File: src/rtl/shift_dp_pkg.sv
// Shared types for the shift datapath: FSM state, decoded command and the command decoder.
// Build option SHIFT_DP_ARITH_EN (sign-fill on right shift) is handled in shift_dp_lr.
package shift_dp_pkg;

    typedef enum logic [1:0] {
        EMPTY   = 2'd0,
        READY   = 2'd1,
        SHIFTED = 2'd2,
        ERR     = 2'd3
    } state_t;

    typedef enum logic [1:0] {
        CMD_NONE  = 2'd0,
        CMD_LEFT  = 2'd1,
        CMD_RIGHT = 2'd2,
        CMD_BAD   = 2'd3
    } cmd_t;

    // left/right are only meaningful while shift_en is high.
    function automatic cmd_t decode_cmd(input logic shift_en, input logic left, input logic right);
        cmd_t c;
        c = CMD_NONE;
        if (shift_en) begin
            case ({left, right})
                2'b10:   c = CMD_LEFT;
                2'b01:   c = CMD_RIGHT;
                2'b11:   c = CMD_BAD;
                default: c = CMD_NONE;
            endcase
        end
        return c;
    endfunction

endpackage

File: src/rtl/shift_pos_cnt.sv
// Saturating signed up/down counter tracking net shift distance; cleared on load.
module shift_pos_cnt #(
    parameter int W  = 8,
    parameter int PW = $clog2(W) + 2
) (
    input  logic                 clk,
    input  logic                 rst_n,
    input  logic                 clr,
    input  logic                 up,
    input  logic                 dn,
    output logic signed [PW-1:0] pos
);

    localparam logic signed [PW-1:0] POS_MAX = PW'(W);
    localparam logic signed [PW-1:0] POS_MIN = -POS_MAX;
    localparam logic signed [PW-1:0] ONE     = PW'(1);

    always_ff @(posedge clk) begin
        if (!rst_n) begin
            pos <= '0;
        end else if (clr) begin
            pos <= '0;
        end else if (up && (pos != POS_MAX)) begin
            pos <= pos + ONE;
        end else if (dn && (pos != POS_MIN)) begin
            pos <= pos - ONE;
        end
    end

endmodule

File: src/rtl/shift_dp_lr.sv
// Bidirectional one-bit-per-cycle shift register with position tracking and sticky flags.
// Define SHIFT_DP_ARITH_EN for sign-fill on right shifts (ser_in then only feeds left shifts).
module shift_dp_lr
    import shift_dp_pkg::*;
#(
    parameter int W  = 8,
    parameter int PW = $clog2(W) + 2
) (
    input  logic                 clk,
    input  logic                 rst_n,
    input  logic                 load,
    input  logic [W-1:0]         load_data,
    input  logic                 shift_en,
    input  logic                 left,
    input  logic                 right,
    input  logic                 ser_in,
    output logic [W-1:0]         data_out,
    output logic signed [PW-1:0] pos,
    output logic                 lost,
    output logic                 cmd_err,
    output logic                 ready,
    output state_t               state
);

    cmd_t cmd;
    logic can_shift;
    logic do_left;
    logic do_right;
    logic right_fill;

    always_comb begin
        cmd       = decode_cmd(shift_en, left, right);
        can_shift = !load && ((state == READY) || (state == SHIFTED));
        do_left   = can_shift && (cmd == CMD_LEFT);
        do_right  = can_shift && (cmd == CMD_RIGHT);
    end

`ifdef SHIFT_DP_ARITH_EN
    assign right_fill = data_out[W-1];
`else
    assign right_fill = ser_in;
`endif

    assign ready = (state != EMPTY);

    // Load beats every command; EMPTY flags any shift attempt, ERR waits for a load.
    always_ff @(posedge clk) begin
        if (!rst_n) begin
            data_out <= '0;
            lost     <= 1'b0;
            cmd_err  <= 1'b0;
            state    <= EMPTY;
        end else if (load) begin
            data_out <= load_data;
            lost     <= 1'b0;
            cmd_err  <= 1'b0;
            state    <= READY;
        end else begin
            case (state)
                EMPTY: begin
                    if (shift_en) begin
                        cmd_err <= 1'b1;
                        state   <= ERR;
                    end
                end
                READY, SHIFTED: begin
                    case (cmd)
                        CMD_LEFT: begin
                            data_out <= {data_out[W-2:0], ser_in};
                            lost     <= lost | data_out[W-1];
                            state    <= SHIFTED;
                        end
                        CMD_RIGHT: begin
                            data_out <= {right_fill, data_out[W-1:1]};
                            lost     <= lost | data_out[0];
                            state    <= SHIFTED;
                        end
                        CMD_BAD: begin
                            cmd_err <= 1'b1;
                            state   <= ERR;
                        end
                        default: ;
                    endcase
                end
                ERR: ;
                default: state <= EMPTY;
            endcase
        end
    end

    shift_pos_cnt #(
        .W  (W),
        .PW (PW)
    ) u_pos_cnt (
        .clk   (clk),
        .rst_n (rst_n),
        .clr   (load),
        .up    (do_left),
        .dn    (do_right),
        .pos   (pos)
    );

endmodule

File: config.mk
export PLATFORM = ihp-sg13g2
export DESIGN_NAME = shift_dp_lr
export DESIGN_NICKNAME = d
export VERILOG_FILES = /design/src/rtl/shift_dp_pkg.sv /design/src/rtl/shift_pos_cnt.sv /design/src/rtl/shift_dp_lr.sv
export SDC_FILE = /design/constraint.sdc
export NUM_CORES = 1
export LEC_CHECK = 0
export ABC_AREA = 0
export BUFFER_PORTS_ARGS = -buffer_cell sg13g2_buf_4
export CAP_MARGIN = 20
export CORE_MARGIN = 20
export CORE_UTILIZATION = 32
export CTS_CLUSTER_SIZE = 5
export DETAILED_ROUTE_END_ITERATION = 7
export PLACE_DENSITY = 0.59
export SYNTH_ARGS = -nofsm -noshare
export SYNTH_HDL_FRONTEND = slang
export SYNTH_SLANG_ARGS = --single-unit
File: constraint.sdc
create_clock -name clk -period 1.25 [get_ports clk]
set_input_delay 0.125 -clock clk [delete_from_list [all_inputs] [get_ports clk]]
set_output_delay 0.125 -clock clk [all_outputs]
set_load 0.05 [all_outputs]
==> results.sh, run 1 <==
export IMPL_fillers=402
export IMPL_ioPinCount=33
export IMPL_grtUsagemetal2_pct=11.8
export IMPL_ys_types=26
export IMPL_routed_wl_um=4670
export IMPL_cts_root_buf="buf_4"
export IMPL_num_tap_cells=0
export IMPL_path_class="register to register"
export IMPL_cts_hold_fix_buffers=0
export IMPL_ant_nets=0
export IMPL_end_kind="register"
export IMPL_final_core_util_pct=45.0
export IMPL_firstDrtPassIters=4
export IMPL_min_path_type="primary input to register"
export IMPL_die_area_um2=14800
export IMPL_synthToLayoutAreaGrowth_pct=29.9
export IMPL_setup_slack_ns=0.0980
export IMPL_fin_crit_sh_pct=92.2
export IMPL_reg2reg_from="state[0]$_SDFFE_PN0P_"
export IMPL_vias=1192
export IMPL_tns_ns=0
export IMPL_maxCapViolCount=0
export IMPL_hold_depth=3
export IMPL_ys_flop_type="dfrbpq_1"
export IMPL_vdd_drop_max_v=0.00629
export IMPL_dp_hpwl_um=3740
export IMPL_yosys_warnings=1
export IMPL_min_to="data_out[6]$_SDFFE_PN0P_"
export IMPL_synth_cells=152
export IMPL_fmax_mhz=868
export IMPL_grtUsagemetal4_pct=0
export IMPL_row_count=20
export IMPL_dp_cells=206
export IMPL_status="complete, no violations"
export IMPL_p_leak_nw=221
export IMPL_crit_required_ns=1.32
export IMPL_grt_max_degree=9
export IMPL_drt_first_iter_violations=66
export IMPL_synth_largest_area_cell="dfrbpq_1"
export IMPL_viasPerCell=5.57
export IMPL_die_width_um=122
export IMPL_syn_cell_area_um2=2130
export IMPL_dp_slack_ns=0.108
export IMPL_ctsHtreeMaxLevel=2
export IMPL_tritoncts="done"
export IMPL_whs_ns=0.0982
export IMPL_tightest_slew_ns=0.277
export IMPL_powerDensity_nw_per_um2=464
export IMPL_relSlewSlack_pct=88.9
export IMPL_grt_use_metal3_pct=7.35
export IMPL_clock_sinks=17
export IMPL_drive_above_1_share_pct=19.2
export IMPL_setup_viol=0
export IMPL_crit_fanout=8
export IMPL_drv_slew=0
export IMPL_synth_area_leaders="dfrbpq_1 39%, a21oi_1 11%, o21ai_1 7.7%"
export IMPL_fp_coreArea_um2=6130
export IMPL_reg2reg_slack_ns=0.1
export IMPL_rsz0062_at_grt="false"
export IMPL_stdcell_count=214
export IMPL_drv_fanout=0
export IMPL_start_util_pct=34.7
export IMPL_reg2reg_depth=6
export IMPL_hold_viol=0
export IMPL_worstPathArrival_ns=1.22
export IMPL_ys_top_cells_by_count="25 x a21oi_1, 22 x nand2_1, 18 x o21ai_1, 17 x dfrbpq_1, 14 x nand3_1"
export IMPL_antenna_found_initial=0
export IMPL_ys_ff_latch=17
export IMPL_seq_area_frac_synth_pct=39.2
export IMPL_syn_avg_cell_area_um2=14.0
export IMPL_rr_endpoint="data_out[4]$_SDFFE_PN0P_"
export IMPL_die_h_um=122
export IMPL_wl_per_cell_um=21.8
export IMPL_gr_max_usage_layer="Metal2"
export IMPL_hold_start="load_data[6]"
export IMPL_post_cts_resized=0
export IMPL_antenna_cells=0
export IMPL_grt_overflow=0
export IMPL_place_gp_congestion=0.512
export IMPL_grt_pass1_wl_um=7510
export IMPL_route_detailed_drc=0
export IMPL_start_kind="register"
export IMPL_skew_ns=0.00471
export IMPL_final_nets=228
export IMPL_place_port_buffers=32
export IMPL_numCtsBuffers=5
export IMPL_setup_worst_path_start="state[0]$_SDFFE_PN0P_"
export IMPL_insertion_delay_ns=0.19
export IMPL_grt_pass1_vias=1227
export IMPL_clock_path_buffers=2
export IMPL_synth_most_common_cell="a21oi_1"
export IMPL_grt_usage_pct=4.66
export IMPL_min_period_ns=1.15
export IMPL_synth_top_area_share_pct=39.2
export IMPL_clk_pin_slew_ns=0.04
## where the power goes
part | internal [mW] | total, mW | switching (mW)
Clock | 0.154 | 0.296 | 0.141
Sequential | 0.762 | 0.777 | 0.0154
Combinational | 0.0840 | 0.208 | 0.124
Total | 1.00 | 1.28 | 0.280
## registers in the layout, indices dropped and copies added (netlist names)
| name | cells |
|---|---|
| u_pos_cnt.pos | 5 |
| data_out | 8 |
| state | 2 |
| lost | 1 |
| cmd_err | 1 |
## routing by layer
metal | vias up | wire length [µm]
Metal5 | - | 0
Metal2 | 532 | 2470
Metal4 | 0 | 71
Metal3 | 14 | 2130
Metal1 | 646 | -
## cell usage in the layout (no fill, tap or decap), types with 2 or more instances in the layout
cell type and n:
nand4_1 2, dfrbpq_1 17, nor3_1 2, nand2_1 22
xor2_1 4, tiehi 17, buf_1 14, nor2b_1 5
nand2b_1 5, buf_4 37, a21oi_1 25, nand3_1 14
inv_1 8, xnor2_1 2, o21ai_1 18, and2_1 2
nor2_1 7, or3_1 3, a221oi_1 2, a22oi_1 2
## worst max-delay path, stage by stage, from the launching register on
cell and delay (ns):
dfrbpq_1 0.22, xor2_1 0.21, nand3_1 0.17, buf_1 0.17
buf_1 0.12, a21oi_1 0.08, o21ai_1 0.06
## layout make-up
cell class	instances	area [µm²]	share of cell area (%)
clock buffer	5	72.6	2.63
clock inverter	3	16.3	0.591
tie	17	123	4.47
multi-input combinational	120	1110	40.3
inverter	5	27.2	0.986
timing repair buffer	47	575	20.8
sequential	17	833	30.2
## cell families (layout without fill, tap and decap cells)
family          after synthesis  after routing  share of synthesized area, %
simple gates                 66             66                          26.9
compound gates               48             48                          21.4
flops                        17             17                          39.2
buf+inv                      14             60                          8.11
xor+xnor                      6              6                          4.10
other cells                   1             17                         0.341
## through the flow
step           area [µm²]  power [mW]
5_1_grt              2760        1.34
6_report             2760        1.28
2_1_floorplan        2240       0.917
3_5_place_dp         2670       0.995
4_1_cts              2760        1.29
3_3_place_gp         2670       0.992
## what timing repair did
item | in CTS | in global routing
setup buffers | 0 | 0
endpoints found under the hold margin | 0 | 0
endpoints found under the setup margin | 0 | 2
## how the worst max path moves through the flow
stage                                    end  cells after the start
6_report            data_out[4]$_SDFFE_PN0P_                      6
5_1_grt             data_out[4]$_SDFFE_PN0P_                      6
4_1_cts             data_out[4]$_SDFFE_PN0P_                      6
3_5_place_dp        data_out[4]$_SDFFE_PN0P_                      6
3_3_place_gp   u_pos_cnt.pos[1]$_SDFFE_PP0P_                      5
2_1_floorplan  u_pos_cnt.pos[4]$_SDFFE_PP0P_                      5
Note: power is estimated with default switching activity, not from simulation.
==> run 2, diff against run 1 <==
CORE_MARGIN = 17   (was 20)
REMOVE_ABC_BUFFERS = 1   (was not set)
==> results.sh, run 2 (synthesis results as in run 1) <==
export IMPL_status="complete, no violations"
export IMPL_powerDensity_nw_per_um2=459
export IMPL_dp_slack_ns=0.0530
export IMPL_fmax_mhz=860
export IMPL_grt_pass1_wl_um=7700
export IMPL_cts_root_buf="buf_4"
export IMPL_start_util_pct=33.0
export IMPL_vias=1205
export IMPL_grt_overflow=0
export IMPL_place_port_buffers=32
export IMPL_totalPowerFinal_mw=1.29
export IMPL_clock_path_buffers=2
export IMPL_min_path_type="primary input to register"
export IMPL_path_buf_inv=0
export IMPL_die_width_um=116
export IMPL_hold_viol=0
export IMPL_ctsHtreeMaxLevel=2
export IMPL_stdcell_count=218
export IMPL_setup_worst_path_start="state[1]$_SDFFE_PP0P_"
export IMPL_vdd_drop_max_v=0.00339
export IMPL_fillers=424
export IMPL_reg2reg_depth=5
export IMPL_start_kind="register"
export IMPL_fin_crit_sh_pct=93.0
export IMPL_crit_end="u_pos_cnt.pos[4]$_SDFFE_PP0P_"
export IMPL_crit_required_ns=1.31
export IMPL_antenna_found_initial=0
export IMPL_place_gp_congestion=0.507
export IMPL_cts_hold_fix_buffers=0
export IMPL_ioPinCount=33
export IMPL_dp_cells=206
export IMPL_synthToLayoutAreaGrowth_pct=31.9
export IMPL_fp_coreArea_um2=6440
export IMPL_maxCapViolCount=0
export IMPL_routed_wl_um=4610
export IMPL_relSlewSlack_pct=87.4
export IMPL_row_count=21
export IMPL_regMostFlops="data_out"
export IMPL_tns_ns=0
export IMPL_grt_pass1_vias=1231
export IMPL_p_leak_nw=238
export IMPL_grt_max_degree=9
export IMPL_tightest_slew_ns=0.315
export IMPL_numCtsBuffers=5
export IMPL_rr_endpoint="u_pos_cnt.pos[4]$_SDFFE_PP0P_"
export IMPL_drv_slew=0
export IMPL_path_class="register to register"
export IMPL_end_kind="register"
export IMPL_die_area_um2=13300
export IMPL_cts_setup_buffers=0
export IMPL_setup_slack_ns=0.0871
export IMPL_grt_usage_pct=5.08
export IMPL_ant_nets=0
export IMPL_drt_first_iter_violations=100
export IMPL_worstPathArrival_ns=1.22
export IMPL_route_detailed_drc=0
export IMPL_min_period_ns=1.16
export IMPL_largest_reg_flops=8
export IMPL_reg2reg_slack_ns=0.09
export IMPL_cp_cell_sequence="xor2_1, nand3_1, nand2b_1, or3_1, a21oi_2"
export IMPL_reg_largest_list="data_out x8, u_pos_cnt.pos x5, state x2"
export IMPL_final_nets=232
export IMPL_clock_sinks=17
export IMPL_setup_viol=0
export IMPL_reg2reg_from="state[1]$_SDFFE_PP0P_"
export IMPL_skew_ns=0.00640
export IMPL_post_cts_resized=0
export IMPL_firstDrtPassIters=4
export IMPL_viasPerCell=5.53
export IMPL_cp_top_family="simple AND/OR/NAND/NOR gates"
export IMPL_insertion_delay_ns=0.19
export IMPL_slowest_delay_ns=0.23
export IMPL_antenna_cells=0
export IMPL_wl_per_cell_um=21.1
export IMPL_die_h_um=116
export IMPL_drv_fanout=0
export IMPL_drive_above_1_share_pct=19.7
export IMPL_rsz0062_at_grt="false"
export IMPL_dp_hpwl_um=3590
export IMPL_mostFrequentLayoutCells="39 x buf_4, 25 x a21oi_1, 22 x nand2_1"
export IMPL_num_tap_cells=0
export IMPL_cp_depth=5
export IMPL_final_common_cell="buf_4"
export IMPL_tritoncts="done"
export IMPL_slowest_stage="xor2_1"
export IMPL_clk_pin_slew_ns=0.04
export IMPL_crit_fanout=5
## run 2: cell count changes in the layout (fill, tap and decap cells not counted)
cell | previous run | this run
buf_1 | 14 | 16
buf_4 | 37 | 39
## run 2: stage by stage
step	instance area [µm²]	utilization, %	hold slack (ns)
2_1_floorplan	2100	-	0.215
3_3_place_gp	2670	41.5	0.278
3_5_place_dp	2670	41.5	0.280
4_1_cts	2760	42.9	0.0970
5_1_grt	2810	43.6	0.0931
6_report	2810	43.6	0.101
## run 2: where the power goes
part	internal, mW	total, mW	switching (mW)
clock	0.154	0.296	0.141
combinational	0.0870	0.213	0.126
sequential	0.762	0.778	0.0155
## run 2: worst min-delay path by stage
| stage | from | to | slack, ns | cells after the start |
|---|---|---|---|---|
| 2_1_floorplan | rst_n | state[0]$_SDFFE_PN0P_ | 0.22 | 1 |
| 3_3_place_gp | cmd_err$_SDFFE_PP0P_ | cmd_err$_SDFFE_PP0P_ | 0.28 | 2 |
| 3_5_place_dp | cmd_err$_SDFFE_PP0P_ | cmd_err$_SDFFE_PP0P_ | 0.28 | 2 |
| 4_1_cts | load_data[6] | data_out[6]$_SDFFE_PN0P_ | 0.1 | 3 |
| 5_1_grt | load_data[1] | data_out[1]$_SDFFE_PN0P_ | 0.09 | 3 |
| 6_report | load_data[1] | data_out[1]$_SDFFE_PN0P_ | 0.10 | 3 |
## run 2: layout make-up
| class | count | area [µm²] | share of cell area (%) |
|---|---|---|---|
| sequential | 17 | 833 | 29.7 |
| tie | 17 | 123 | 4.40 |
| inverter | 5 | 27.2 | 0.970 |
| clock buffer | 5 | 72.6 | 2.59 |
| clock inverter | 3 | 16.3 | 0.582 |
| multi-input combinational | 120 | 1110 | 39.7 |
| timing repair buffer | 51 | 619 | 22.1 |
## run 2: per-layer routing
layer   GRT usage (%)  wire length, µm  vias to the layer above
Metal5              0                0                        -
Metal4              0               19                        0
Metal3           8.13             2080                        8
Metal2           12.8             2510                      538
Metal1              -                -                      659
## run 2: worst reg2reg max path, delay by kind of cell, from the launching register on
kind | cells | stage delay (ns)
compound gates | 1 | 0.06
xor+xnor | 1 | 0.23
flops | 1 | 0.21
simple gates | 3 | 0.53
==> run 3, diff against run 2 <==
GPL_TIMING_DRIVEN = 0   (was not set)
==> results.sh, run 3 (synthesis results as in run 1) <==
export IMPL_status="complete, no violations"
export IMPL_fp_coreArea_um2=6440
export IMPL_row_count=21
export IMPL_clock_sinks=17
export IMPL_die_area_um2=13300
export IMPL_viasPerCell=5.51
export IMPL_clock_path_buffers=2
export IMPL_setup_slack_ns=0.0635
export IMPL_fin_crit_sh_pct=94.9
export IMPL_ant_nets=0
export IMPL_wl_metal2_um=2510
export IMPL_num_tap_cells=0
export IMPL_drv_slew=0
export IMPL_grt_pass1_vias=1199
export IMPL_reg_largest_list="data_out x8, u_pos_cnt.pos x5, state x2"
export IMPL_tritoncts="done"
export IMPL_grt_pass1_wl_um=7230
export IMPL_mostFrequentLayoutCells="38 x buf_4, 25 x a21oi_1, 22 x nand2_1"
export IMPL_start_util_pct=33.0
export IMPL_relSlewSlack_pct=92.6
export IMPL_crit_required_ns=1.30
export IMPL_grt_max_degree=9
export IMPL_min_path_type="primary input to register"
export IMPL_path_class="register to register"
export IMPL_place_gp_congestion=0.509
export IMPL_metal3_length_um=2020
export IMPL_fillers=418
export IMPL_end_kind="register"
export IMPL_vias=1190
export IMPL_firstDrtPassIters=4
export IMPL_cts_hold_fix_buffers=0
export IMPL_grt_usage_pct=4.80
export IMPL_die_width_um=116
export IMPL_final_common_cell="buf_4"
export IMPL_final_area_um2=2810
export IMPL_p_leak_nw=238
export IMPL_drt_first_iter_violations=80
export IMPL_powerDensity_nw_per_um2=457
export IMPL_routed_wl_um=4590
export IMPL_ctsHtreeMaxLevel=2
export IMPL_dp_slack_ns=0.0169
export IMPL_min_period_ns=1.19
export IMPL_crit_fanout=7
export IMPL_place_port_buffers=32
export IMPL_drive_above_1_share_pct=21.3
export IMPL_tns_ns=0
export IMPL_antenna_found_initial=0
export IMPL_totalPowerFinal_mw=1.28
export IMPL_wl_per_cell_um=21.3
export IMPL_final_core_util_pct=43.6
export IMPL_maxCapViolCount=0
export IMPL_cts_root_buf="buf_4"
export IMPL_whs_ns=0.101
export IMPL_final_nets=230
export IMPL_fmax_mhz=843
export IMPL_setup_viol=0
export IMPL_route_detailed_drc=0
export IMPL_grt_overflow=0
export IMPL_synthToLayoutAreaGrowth_pct=31.9
export IMPL_placed_area_um2=2650
export IMPL_drv_fanout=0
export IMPL_start_kind="register"
export IMPL_antenna_cells=0
export IMPL_skew_ns=0.00450
export IMPL_largest_reg_flops=8
export IMPL_dp_hpwl_um=3600
export IMPL_numCtsBuffers=5
export IMPL_regMostFlops="data_out"
export IMPL_hold_viol=0
export IMPL_tightest_slew_ns=0.185
export IMPL_vdd_drop_max_v=0.00250
export IMPL_insertion_delay_ns=0.19
export IMPL_reg2reg_slack_ns=0.06
export IMPL_clk_pin_slew_ns=0.04
export IMPL_dp_cells=203
export IMPL_routed_wl_metal4_um=64
export IMPL_die_h_um=116
export IMPL_stdcell_count=216
export IMPL_worstPathArrival_ns=1.24
export IMPL_ioPinCount=33
## run 3: cell types whose count changed in the layout (fill, tap and decap cells not counted), sizes merged
cell,before,now
buf,56,54
## run 3: cell type report
cell class	instances	area, µm²	share of cell area (%)
multi-input combinational	120	1130	40.4
timing repair buffer	49	601	21.4
inverter	5	27.2	0.970
tie	17	123	4.40
clock inverter	3	16.3	0.582
clock buffer	5	72.6	2.59
sequential	17	833	29.7
## run 3: worst max-delay path, stage by stage (launching register included)
cell and delay, ns:
dfrbpq_1 0.26, xor2_1 0.20, buf_1 0.12, nand3_1 0.09
buf_4 0.11, buf_1 0.08, xor2_1 0.10, a221oi_1 0.12
## run 3: worst paths after layout
kind	start	end	cells past startpoint
hold reg to reg	cmd_err$_SDFFE_PP0P_	cmd_err$_SDFFE_PP0P_	2
setup reg to reg	state[1]$_SDFFE_PP0P_	u_pos_cnt.pos[1]$_SDFFE_PP0P_	7
hold / removal	load_data[6]	data_out[6]$_SDFFE_PN0P_	3
setup / recovery	state[1]$_SDFFE_PP0P_	u_pos_cnt.pos[1]$_SDFFE_PP0P_	7
## run 3: layer usage
layer	vias to the layer above	GRT usage (%)	share of wire [%]
Metal1	655	-	-
Metal2	514	12.0	55
Metal3	21	7.71	44
Metal5	-	0	0
Metal4	0	0	1.4
## run 3: timing repair
item	in CTS	in global routing
setup buffers	0	5
endpoints found under the setup margin	1	14
pin swaps	0	3
gates resized for setup	1	4
## run 3: power by group
part	internal, mW	total, mW	switching (mW)
logic	0.0867	0.211	0.124
registers	0.762	0.779	0.0171
clock network	0.154	0.291	0.136
total	1.00	1.28	0.278
